<file path="config.mk">
export PLATFORM = ihp-sg13g2
export DESIGN_NAME = sint_serial_cmp_flat
export DESIGN_NICKNAME = d
export VERILOG_FILES = /design/src/rtl/sint_serial_cmp_pkg.sv /design/src/rtl/sint_serial_cmp_if.sv /design/src/rtl/sint_serial_cmp.sv /design/src/flat_wrapper.sv
export SDC_FILE = /design/constraint.sdc
export NUM_CORES = 1
export LEC_CHECK = 0
export BUFFER_PORTS_ARGS = -buffer_cell sg13g2_buf_2
export CAP_MARGIN = 25
export CORE_AREA = 20 20 83 86
export CTS_CLUSTER_SIZE = 8
export DETAILED_ROUTE_END_ITERATION = 10
export DIE_AREA = 0 0 103 106
export GPL_TIMING_DRIVEN = 0
export SETUP_SLACK_MARGIN = 0.1
export SLEW_MARGIN = 20
export SYNTH_ARGS = -nofsm -noshare
export SYNTH_HDL_FRONTEND = slang
export SYNTH_SLANG_ARGS = --single-unit
</file>
<file path="constraint.sdc">
create_clock -name CLK -period 0.8 [get_ports CLK]
set_input_delay 0.08 -clock CLK [delete_from_list [all_inputs] [get_ports CLK]]
set_output_delay 0.08 -clock CLK [all_outputs]
set_load 0.005 [all_outputs]
</file>
<file path="src/rtl/sint_serial_cmp_pkg.sv">
// Shared types and the per-beat relation update for the bit-serial signed comparator.
// Pure combinational helper: no state, no arithmetic, no carry chain.
package sint_serial_pkg;

    typedef enum logic [1:0] {
        EQ = 2'b00,
        LT = 2'b01,
        GT = 2'b10
    } rel_t;

    typedef enum logic {
        RECV = 1'b0,
        DONE = 1'b1
    } state_t;

    // Higher bits override lower ones; on the sign bit a set bit means negative.
    function automatic rel_t rel_step(rel_t rel, logic a, logic b, logic is_sign);
        rel_t r;
        r = rel;
        if (a != b) begin
            if (is_sign) r = a ? LT : GT;
            else         r = a ? GT : LT;
        end
        return r;
    endfunction

endpackage

</file>
<file path="src/rtl/sint_serial_cmp_if.sv">
// Bit-pair input stream plus registered compare result, both valid/ready handshaked.
// master drives the operand bits and consumes results; slave is the comparator.
interface sint_serial_cmp_if;
    logic in_valid;
    logic in_ready;
    logic I0_bit;
    logic I1_bit;
    logic out_valid;
    logic out_ready;
    logic O_sle;
    logic O_sge;
    logic O_eq;

    modport master (
        output in_valid, I0_bit, I1_bit, out_ready,
        input  in_ready, out_valid, O_sle, O_sge, O_eq
    );

    modport slave (
        input  in_valid, I0_bit, I1_bit, out_ready,
        output in_ready, out_valid, O_sle, O_sge, O_eq
    );
endinterface

</file>
<file path="src/rtl/sint_serial_cmp.sv">
// Bit-serial signed compare, LSB-first; result registered on the sign-bit beat (width accept cycles).
// in_ready drops while a result is held; result holds until out_ready, then input reopens next cycle.
module sint_serial_cmp
    import sint_serial_pkg::*;
#(
    parameter int width = 3
) (
    input  logic               CLK,
    input  logic               RESET,
    sint_serial_cmp_if.slave   bus
);

    localparam int CW = (width > 1) ? $clog2(width) : 1;

    state_t          state_q, state_d;
    logic [CW-1:0]   cnt_q, cnt_d;
    rel_t            rel_q, rel_d;
    logic            vld_q, vld_d;
    logic            sle_q, sle_d;
    logic            sge_q, sge_d;
    logic            eq_q, eq_d;

    logic            accept;
    logic            is_sign;
    logic            release_res;
    rel_t            rel_fin;

    assign accept      = bus.in_valid && (state_q == RECV);
    assign is_sign     = (cnt_q == CW'(width - 1));
    assign release_res = vld_q && bus.out_ready;
    assign rel_fin     = rel_step(rel_q, bus.I0_bit, bus.I1_bit, is_sign);

    always_ff @(posedge CLK) begin
        if (RESET) begin
            state_q <= RECV;
            cnt_q   <= '0;
            rel_q   <= EQ;
            vld_q   <= 1'b0;
            sle_q   <= 1'b0;
            sge_q   <= 1'b0;
            eq_q    <= 1'b0;
        end else begin
            state_q <= state_d;
            cnt_q   <= cnt_d;
            rel_q   <= rel_d;
            vld_q   <= vld_d;
            sle_q   <= sle_d;
            sge_q   <= sge_d;
            eq_q    <= eq_d;
        end
    end

    always_comb begin
        state_d = state_q;
        case (state_q)
            RECV:    if (accept && is_sign) state_d = DONE;
            DONE:    if (release_res)       state_d = RECV;
            default: state_d = RECV;
        endcase
    end

    // Counter, running relation and result registers; results only move on the sign beat.
    always_comb begin
        cnt_d = cnt_q;
        rel_d = rel_q;
        vld_d = vld_q;
        sle_d = sle_q;
        sge_d = sge_q;
        eq_d  = eq_q;
        if (accept) begin
            rel_d = rel_fin;
            if (is_sign) begin
                cnt_d = '0;
                vld_d = 1'b1;
                sle_d = (rel_fin != GT);
                sge_d = (rel_fin != LT);
                eq_d  = (rel_fin == EQ);
            end else begin
                cnt_d = cnt_q + CW'(1);
            end
        end else if (state_q == DONE && release_res) begin
            vld_d = 1'b0;
            rel_d = EQ;
        end
    end

    assign bus.in_ready  = (state_q == RECV);
    assign bus.out_valid = vld_q;
    assign bus.O_sle     = sle_q;
    assign bus.O_sge     = sge_q;
    assign bus.O_eq      = eq_q;

endmodule
</file>
<file path="src/flat_wrapper.sv">
// flat-port wrapper written by rule: the top's interface ports become plain ports
module sint_serial_cmp_flat import sint_serial_pkg::*;
#(
    parameter int width = 3
)
  (CLK, RESET, bus_in_valid, bus_I0_bit, bus_I1_bit, bus_out_ready, bus_in_ready, bus_out_valid, bus_O_sle, bus_O_sge, bus_O_eq);
  sint_serial_cmp_if bus_i ();
  input  logic CLK;
  input  logic RESET;
  input wire logic [$bits(bus_i.in_valid)-1:0] bus_in_valid;
  input wire logic [$bits(bus_i.I0_bit)-1:0] bus_I0_bit;
  input wire logic [$bits(bus_i.I1_bit)-1:0] bus_I1_bit;
  input wire logic [$bits(bus_i.out_ready)-1:0] bus_out_ready;
  output wire logic [$bits(bus_i.in_ready)-1:0] bus_in_ready;
  output wire logic [$bits(bus_i.out_valid)-1:0] bus_out_valid;
  output wire logic [$bits(bus_i.O_sle)-1:0] bus_O_sle;
  output wire logic [$bits(bus_i.O_sge)-1:0] bus_O_sge;
  output wire logic [$bits(bus_i.O_eq)-1:0] bus_O_eq;
  assign bus_i.in_valid = bus_in_valid;
  assign bus_i.I0_bit = bus_I0_bit;
  assign bus_i.I1_bit = bus_I1_bit;
  assign bus_i.out_ready = bus_out_ready;
  assign bus_in_ready = bus_i.in_ready;
  assign bus_out_valid = bus_i.out_valid;
  assign bus_O_sle = bus_i.O_sle;
  assign bus_O_sge = bus_i.O_sge;
  assign bus_O_eq = bus_i.O_eq;
  sint_serial_cmp #(.width(width)) u_core (.CLK(CLK), .RESET(RESET), .bus(bus_i));
endmodule
</file>
==> results of run 1 <==
==> worst min-delay path by stage <==
stage	start	to	slack, ns	depth (start not counted)
2_1_floorplan	RESET	u_core.bus.O_eq	0.13	1
3_3_place_gp	RESET	u_core.cnt_q[0]	0.28	2
3_5_place_dp	RESET	u_core.bus.O_sge	0.22	2
4_1_cts	RESET	u_core.bus.O_sge	0.04	2
5_1_grt	RESET	u_core.bus.O_sge	0.04	2
6_report	RESET	u_core.bus.O_sge	0.05	2
==> sequential cells by signal, summed over array words and instances (netlist names) <==
signal and count:
u_core.cnt_q 2, u_core.rel_q 2, u_core.bus.O_eq 1, u_core.bus.O_sge 1, u_core.bus.O_sle 1, u_core.bus.out_valid 1
u_core.state_q 1
==> what timing repair did <==
item / 4_1_cts / 5_1_grt
gates cloned: 0 / 0
pin swaps: 2 / 4
setup buffers: 9 / 0
resized for setup: 4 / 3
setup endpoints to repair: 8 / 8
==> per-layer routing <==
layer / GRT usage (%) / vias up
Metal5: 0 / -
Metal4: 0.1379 / 0
Metal3: 3.621 / 11
Metal2: 7.218 / 205
Metal1: - / 255
==> where the power goes <==
group	switching, mW	internal [mW]
registers	0.00933	0.630
clock network	0.103	0.0784
logic	0.0514	0.0451
==> per-stage QoR <==
step | total power [mW] | setup WS [ns] | setup TNS, ns
2_1_floorplan | 0.6968 | 0.1003 | 0
3_3_place_gp | 0.7237 | -0.008067 | -0.008067
3_5_place_dp | 0.7288 | -0.01714 | -0.01714
4_1_cts | 0.9214 | 0.05879 | 0
5_1_grt | 0.9553 | -0.03735 | -0.06809
6_report | 0.9177 | 0.02235 | 0
==> critical path: cells and delay by family, from the launching register on <==
| kind | cells | cell delay (ns) |
|---|---|---|
| AO/OA/AOI/OAI | 1 | 0.05 |
| buffers and inverters | 1 | 0.08 |
| flip-flops | 1 | 0.20 |
| AND/OR/NAND/NOR | 3 | 0.31 |
==> area by class of cell <==
type / count / area [um^2] / share of cell area [%]
Sequential cell: 9 / 448.2 / 38.53
Inverter: 1 / 5.443 / 0.4680
Tie cell: 9 / 65.32 / 5.616
Clock buffer: 3 / 27.22 / 2.340
Clock inverter: 1 / 5.443 / 0.4680
Timing Repair Buffer: 20 / 166.9 / 14.35
Multi-Input combinational cell: 45 / 444.5 / 38.22
==> cell usage after synthesis <==
cell | n | area (um^2)
nand3b_1 | 1 | 12.70
and3_1 | 1 | 12.70
nand2b_1 | 3 | 27.22
a21oi_1 | 6 | 54.43
nor2b_1 | 4 | 36.29
nor2_1 | 8 | 58.06
or3_2 | 1 | 14.52
inv_1 | 1 | 5.443
nor3_1 | 4 | 36.29
tiehi | 1 | 7.258
and2_1 | 1 | 9.072
nand3_1 | 1 | 9.072
nor2_2 | 1 | 10.89
a221oi_1 | 2 | 29.03
o21ai_1 | 4 | 36.29
dfrbpq_1 | 9 | 440.9
xnor2_1 | 1 | 14.52
nand2_1 | 5 | 36.29
nand2b_2 | 2 | 29.03
==> cell families after synthesis <==
group | count (synthesis) | synth area share [%]
AND/OR/NAND/NOR | 32 | 33.20
AO/OA/AOI/OAI | 12 | 13.61
flip-flops | 9 | 50.10
XOR/XNOR | 1 | 1.649
buffers and inverters | 1 | 0.6186
other | 1 | 0.8247
==> key figures, run 1 <==
Worst setup path
  – Critical path type: flop to flop
  – Worst path required time: 0.83 ns
  – Worst Reg-to-Reg Cells: 5
  – R2R Path End: u_core.rel_q[0]
  – R2R Path Start: u_core.state_q
  – Worst-path fanout max: 3
  – R2R Setup Slk: 0.02 ns
  – Crit path to: u_core.rel_q[0]
  – Worst-path cell chain: buf_1 -> and3_1 -> nor3_1 -> nand2_1 -> o21ai_1
  – Slowest-stage cell, CP: dfrbpq_2
  – Worst path max stage delay: 0.20 ns
  – Worst Setup End Kind: flop
  – Worst path arrival time: 0.81 ns
  – Worst Setup Start Kind: flop
  – Worst Setup SP: u_core.state_q

Floorplan
  – IO Pins: 11
  – Die Span Y: 106 um
  – Row cnt: 16
  – Chip width: 103 um
  – Placeable Area: 3774 um^2
  – Die area: 10920 um^2
  – Initial Utilization: 23.32%
  – Tap Cells: 0

Status
  – Status: finished clean

Route
  – Vias per inst: 5.352
  – Antenna viol nets, final: 0
  – Detailed-route DRC error count: 0
  – Final WL: 1881 um
  – Vias: 471
  – Metal4 WL post-DR: 83 um
  – Metal2 wire length: 1034 um
  – DR top layer: Metal4
  – Starting DRT DRC Count: 18
  – Drt pass-1 iters: 4
  – Metal3 wire len: 763 um
  – Post-DR wirelength/cell: 21.38 um

Layout
  – Fin nets: 95
  – Share of cells above drive strength 1: 30.68%
  – Antenna diodes: 0
  – Commonest non-fill, non-tap cell in the layout: buf_2
  – Area Overhead vs Synth: 32.16%
  – Finished Core Util: 30.82%
  – Finished Cell Area: 1163 um^2
  – Final non-filler cell total: 88
  – Most frequent cells in the layout: buf_2 (15), tiehi (9), buf_1 (8), nor2_1 (6)
  – Fillers: 271

Clock tree
  – Post-CTS Hold Buffers: 0
  – TritonCTS Buffers: 3
  – Skew-Pair Late Insertion Delay: 0.16 ns
  – Clk pin slew, worst setup/hold paths: 0.06 ns
  – CTS tree: built
  – # clock sinks: 9
  – H-tree level count: 1
  – Clock Tree Buf Depth: 2
  – Root Buffer: buf_2

Yosys
  – Yosys warns: 1
  – Sequential element share of the synthesized area: 50.10%
  – Post-synthesis cell count: 56
  – Avg Cell Area, Syn: 15.71 um^2
  – Netlist cell types: 19
  – Post-Syn Area: 880.0 um^2
  – Yosys reg bits: 9

Job
  – Total of max-cap violations: 0

STA
  – Min Clock Period, post-route: 0.7776 ns
  – Final setup viols: 0
  – Hold Fails Final Rpt: 0
  – Worst-margin pin slew: 0.1780 ns
  – Max_slew headroom: 92.90%
  – RSZ-0062 raised after global routing: true
  – Peak Freq: 1.286 GHz
  – Final period util: 97.21%
  – Max-fanout violation count: 0
  – Final Max Slew Viols: 0
  – Clock skew: 0.002077 ns
  – Hold slack: 0.04651 ns

Place
  – Port Buffers: 10
  – Placed cell areas: 1038 um^2
  – Cell total after placement: 75
  – Placer congestion estimate: 0.4953
  – Placed wire-length estimate: 1307 um

Power
  – P_leak: 163.9 nW
  – VDD IR-drop max: 4994 uV
  – Power per cell area: 789.0 nW/um^2

GRT
  – Initial antenna violation count: 0
  – First-pass GRT wire length: 2901 um
  – GRT Overall Usage: 2.601%
  – Grt ovf: 0
  – Number of global-route vias before repair: 480
  – Pin count of the biggest net entering global routing: 9

Min path
  – HP Class: primary input to flop
Power figures use the tool's default switching activity.
==> inputs of run 2 (changes only) <==
Settings changed: RECOVER_POWER set to 50.
==> key figures, run 2 (synthesis gave the netlist of run 1 again) <==
Layout
  – Area Overhead vs Synth: 31.34%
  – Fillers: 271
  – Fin nets: 95
  – Final non-filler cell total: 88
  – Share of cells above drive strength 1: 26.14%
  – Antenna diodes: 0
  – Largest regs: u_core.cnt_q x2, u_core.rel_q x2
  – Most frequent cells in the layout: buf_1 (12), buf_2 (11), tiehi (9), nor2_1 (6)
  – Commonest non-fill, non-tap cell in the layout: buf_1

Route
  – Vias: 467
  – Drt pass-1 iters: 4
  – Starting DRT DRC Count: 16
  – Final WL: 1866 um
  – Post-DR wirelength/cell: 21.20 um
  – Antenna viol nets, final: 0
  – Detailed-route DRC error count: 0
  – Vias per inst: 5.307

Status
  – Status: finished clean

Floorplan
  – Chip width: 103 um
  – Placeable Area: 3774 um^2
  – Initial Utilization: 23.32%
  – Row cnt: 16
  – Die area: 10920 um^2
  – Tap Cells: 0
  – Die Span Y: 106 um
  – IO Pins: 11

Power
  – Register share of total power: 69.9%
  – Logic pwr share: 10.4%
  – VDD IR-drop max: 5329 uV
  – Clock power share: 19.6%
  – Power per cell area: 791.7 nW/um^2
  – Int Pwr: 0.7532 mW
  – Psw: 0.1617 mW
  – Sw frac: 17.67%
  – P_leak: 164.4 nW

STA
  – RSZ-0062 raised after global routing: true
  – Min Clock Period, post-route: 0.7764 ns
  – Peak Freq: 1.288 GHz
  – Hold Fails Final Rpt: 0
  – Final period util: 97.04%
  – Max_slew headroom: 92.90%
  – Final Max Slew Viols: 0
  – Setup TNS Final: 0 ns
  – Final setup viols: 0
  – Max-fanout violation count: 0
  – Hold slack: 0.04780 ns
  – Clock skew: 0.002221 ns
  – Worst-margin pin slew: 0.1780 ns

Clock tree
  – H-tree level count: 1
  – Skew-Pair Late Insertion Delay: 0.16 ns
  – Root Buffer: buf_2
  – Clk pin slew, worst setup/hold paths: 0.06 ns
  – TritonCTS Buffers: 3
  – Clock Tree Buf Depth: 2
  – CTS tree: built
  – # clock sinks: 9

GRT
  – Initial antenna violation count: 0
  – Pin count of the biggest net entering global routing: 9
  – First-pass GRT wire length: 2901 um
  – GRT Overall Usage: 2.601%
  – Number of global-route vias before repair: 480
  – Grt ovf: 0

Min path
  – Hold path cells: 2
  – HP Class: primary input to flop

Worst setup path
  – Levels on crit path: 5
  – R2R Setup Slk: 0.02 ns
  – Worst-path cell chain: buf_1 -> and3_1 -> nor3_1 -> nand2_1 -> o21ai_1
  – Worst path max stage delay: 0.20 ns
  – Delay-heaviest family, CP: simple AND/OR/NAND/NOR gates
  – Slowest-stage cell, CP: dfrbpq_2
  – Worst path arrival time: 0.80 ns
  – Worst path required time: 0.83 ns
  – Bufs and invs on worst path: 1
  – Worst-path fanout max: 3
  – Worst Setup End Kind: flop
  – Critical path type: flop to flop
  – Worst Reg-to-Reg Cells: 5
  – Worst Setup Start Kind: flop

Place
  – Placed wire-length estimate: 1307 um
  – Cell total after placement: 75
  – Placer congestion estimate: 0.4953
  – Port Buffers: 10

Job
  – Total of max-cap violations: 0
## run 2: routing by layer
layer	wire, um	vias to the layer above	track usage (%)
Metal1	-	255	-
Metal4	83	0	0.1379
Metal5	0	-	0
Metal3	754	11	3.621
Metal2	1029	201	7.218
## run 2: power by group through the flow
| stage | clock network, mW | logic, mW | registers [mW] |
|---|---|---|---|
| global route | 0.209 | 0.106 | 0.640 |
| finish | 0.180 | 0.0956 | 0.640 |
| floorplan | 0 | 0.0504 | 0.646 |
| global placement | 0 | 0.0754 | 0.648 |
| CTS | 0.191 | 0.0914 | 0.639 |
| detailed placement | 0 | 0.0794 | 0.649 |
## run 2: repair_timing
item | CTS | global route
pin swaps | 2 | 4
cloned | 0 | 0
setup buffers | 9 | 0
gates resized for setup | 4 | 3
hold buffers | 0 | 0
endpoints found under the setup margin | 8 | 8
## run 2: final timing paths
check / end / start
max: u_core.rel_q[0] / u_core.state_q
min reg2reg: u_core.bus.O_sle / u_core.bus.O_sle
max reg2reg: u_core.rel_q[0] / u_core.state_q
min: u_core.bus.O_sge / RESET
## run 2: cell type report
class	instances	area, um^2	share of cell area, %
tie	9	65.32	5.652
clock inverter	1	5.443	0.4710
clock buffer	3	27.22	2.355
multi-input combinational	45	444.5	38.46
inverter	1	5.443	0.4710
sequential	9	448.2	38.78
timing repair buffer	20	159.7	13.81
## run 2: worst register-to-register path, stage delays in order (launching register included)
cell and delay, ns:
dfrbpq_2 0.20, buf_1 0.08, and3_1 0.08, nor3_1 0.13, nand2_1 0.10, o21ai_1 0.05
## run 2: per-stage QoR
| step | area, um^2 | power, mW | utilization (%) | setup slack (ns) |
|---|---|---|---|---|
| after floorplan | 939.9 | 0.6968 | - | 0.1003 |
| after global placement | 1031 | 0.7237 | 27.31 | -0.008067 |
| after detailed placement | 1038 | 0.7288 | 27.50 | -0.01714 |
| after CTS | 1149 | 0.9214 | 30.43 | 0.05879 |
| after global routing | 1156 | 0.9544 | 30.63 | -0.03735 |
| final | 1156 | 0.9151 | 30.63 | 0.02364 |
==> inputs of run 3 (changes only) <==
Settings changed: MAX_ROUTING_LAYER set to Metal4.
==> key figures, run 3 (synthesis gave the netlist of run 1 again) <==
Status
  – Status: finished clean

Floorplan
  – Initial Utilization: 23.32%
  – Die Span Y: 106 um
  – Die area: 10920 um^2
  – Row cnt: 16
  – Tap Cells: 0
  – Chip width: 103 um
  – Placeable Area: 3774 um^2
  – IO Pins: 11

Route
  – Final WL: 1871 um
  – Detailed-route DRC error count: 0
  – Antenna viol nets, final: 0
  – Starting DRT DRC Count: 28
  – Drt pass-1 iters: 4
  – Vias per inst: 5.341
  – Post-DR wirelength/cell: 21.26 um
  – Vias: 470

GRT
  – Number of global-route vias before repair: 479
  – Grt ovf: 0
  – Initial antenna violation count: 0
  – First-pass GRT wire length: 2908 um
  – Pin count of the biggest net entering global routing: 9
  – GRT Overall Usage: 3.655%

Power
  – P_leak: 164.4 nW
  – Power per cell area: 791.8 nW/um^2
  – VDD IR-drop max: 5329 uV

Place
  – Placed wire-length estimate: 1307 um
  – Port Buffers: 10
  – Cell total after placement: 75
  – DP Worst Slack: -0.01714 ns
  – Placer congestion estimate: 0.6105

STA
  – Final setup viols: 0
  – Clock skew: 0.002194 ns
  – Min Clock Period, post-route: 0.7776 ns
  – Max-fanout violation count: 0
  – Setup TNS Final: 0 ns
  – Worst setup margin: 0.02242 ns
  – Worst-margin pin slew: 0.1780 ns
  – Max_slew headroom: 92.90%
  – Final period util: 97.20%
  – RSZ-0062 raised after global routing: true
  – Final Max Slew Viols: 0
  – Peak Freq: 1.286 GHz
  – Hold Fails Final Rpt: 0

Layout
  – Area Overhead vs Synth: 31.34%
  – Commonest non-fill, non-tap cell in the layout: buf_1
  – Largest regs: u_core.cnt_q x2, u_core.rel_q x2
  – Fin nets: 95
  – Most frequent cells in the layout: buf_1 (12), buf_2 (11), tiehi (9), nor2_1 (6)
  – Final non-filler cell total: 88
  – Finished Core Util: 30.63%
  – Antenna diodes: 0
  – Share of cells above drive strength 1: 26.14%

Worst setup path
  – Worst path arrival time: 0.81 ns
  – Worst path required time: 0.83 ns
  – Critical path type: flop to flop
  – Worst Setup Start Kind: flop
  – Worst-path fanout max: 3
  – Worst Setup End Kind: flop

Job
  – Total of max-cap violations: 0

Clock tree
  – Post-CTS Hold Buffers: 0
  – Clock Tree Buf Depth: 2
  – # clock sinks: 9
  – CTS tree: built
  – Clk pin slew, worst setup/hold paths: 0.06 ns
  – Root Buffer: buf_2
  – Skew-Pair Late Insertion Delay: 0.16 ns
  – H-tree level count: 1
  – TritonCTS Buffers: 3

Min path
  – HP Class: primary input to flop
run 3: cell counts in the layout (fill, tap and decap cells not counted):
No cell type changed its count.
run 3: what timing repair did:
action                                  4_1_cts  5_1_grt
setup buffers                                 9        0
gates resized for setup                       4        3
pin swaps                                     2        4
endpoints found under the setup margin        8        8
run 3: power breakdown:
group,switching [mW],internal [mW],total (mW)
Sequential,0.00910,0.631,0.640
Combinational,0.0514,0.0442,0.0956
Clock,0.101,0.0783,0.180
run 3: final timing paths:
path / from / endpoint / slack [ns] / cells after the start
worst min register to register: u_core.bus.O_sle / u_core.bus.O_sle / 0.31 / 2
worst max-delay path: u_core.state_q / u_core.rel_q[0] / 0.02 / 5
worst max register to register: u_core.state_q / u_core.rel_q[0] / 0.02 / 5
worst min-delay path: RESET / u_core.bus.O_sge / 0.05 / 2
run 3: per-stage QoR:
stage / hold slack, ns / power, mW / cell area [um^2]
final: 0.04717 / 0.9151 / 1156
after global routing: 0.03896 / 0.9544 / 1156
after CTS: 0.04352 / 0.9214 / 1149
after detailed placement: 0.2199 / 0.7288 / 1038
after global placement: 0.2772 / 0.7237 / 1031
after floorplan: 0.1327 / 0.6968 / 939.9
run 3: area by class of cell:
| cell class | count | area [um^2] |
|---|---|---|
| Fill cell | 271 | 2618 |
| Sequential cell | 9 | 448.2 |
| Multi-Input combinational cell | 45 | 444.5 |
| Timing Repair Buffer | 20 | 159.7 |
| Tie cell | 9 | 65.32 |
| Clock buffer | 3 | 27.22 |
| Clock inverter | 1 | 5.443 |
| Inverter | 1 | 5.443 |
run 3: routing by layer:
metal   share of wire (%)  track usage, %  wire, um  vias to the layer above
Metal5                  0               -         0                        -
Metal4                4.8          0.1379        89                        0
Metal3                 40           3.621       755                       13
Metal2                 55           7.218      1026                      203
Metal1                  -               -         -                      254
run 3: critical path: stages (launching register included):
cell and delay, ns:
dfrbpq_2 0.20, buf_1 0.08, and3_1 0.08, nor3_1 0.13, nand2_1 0.10, o21ai_1 0.05
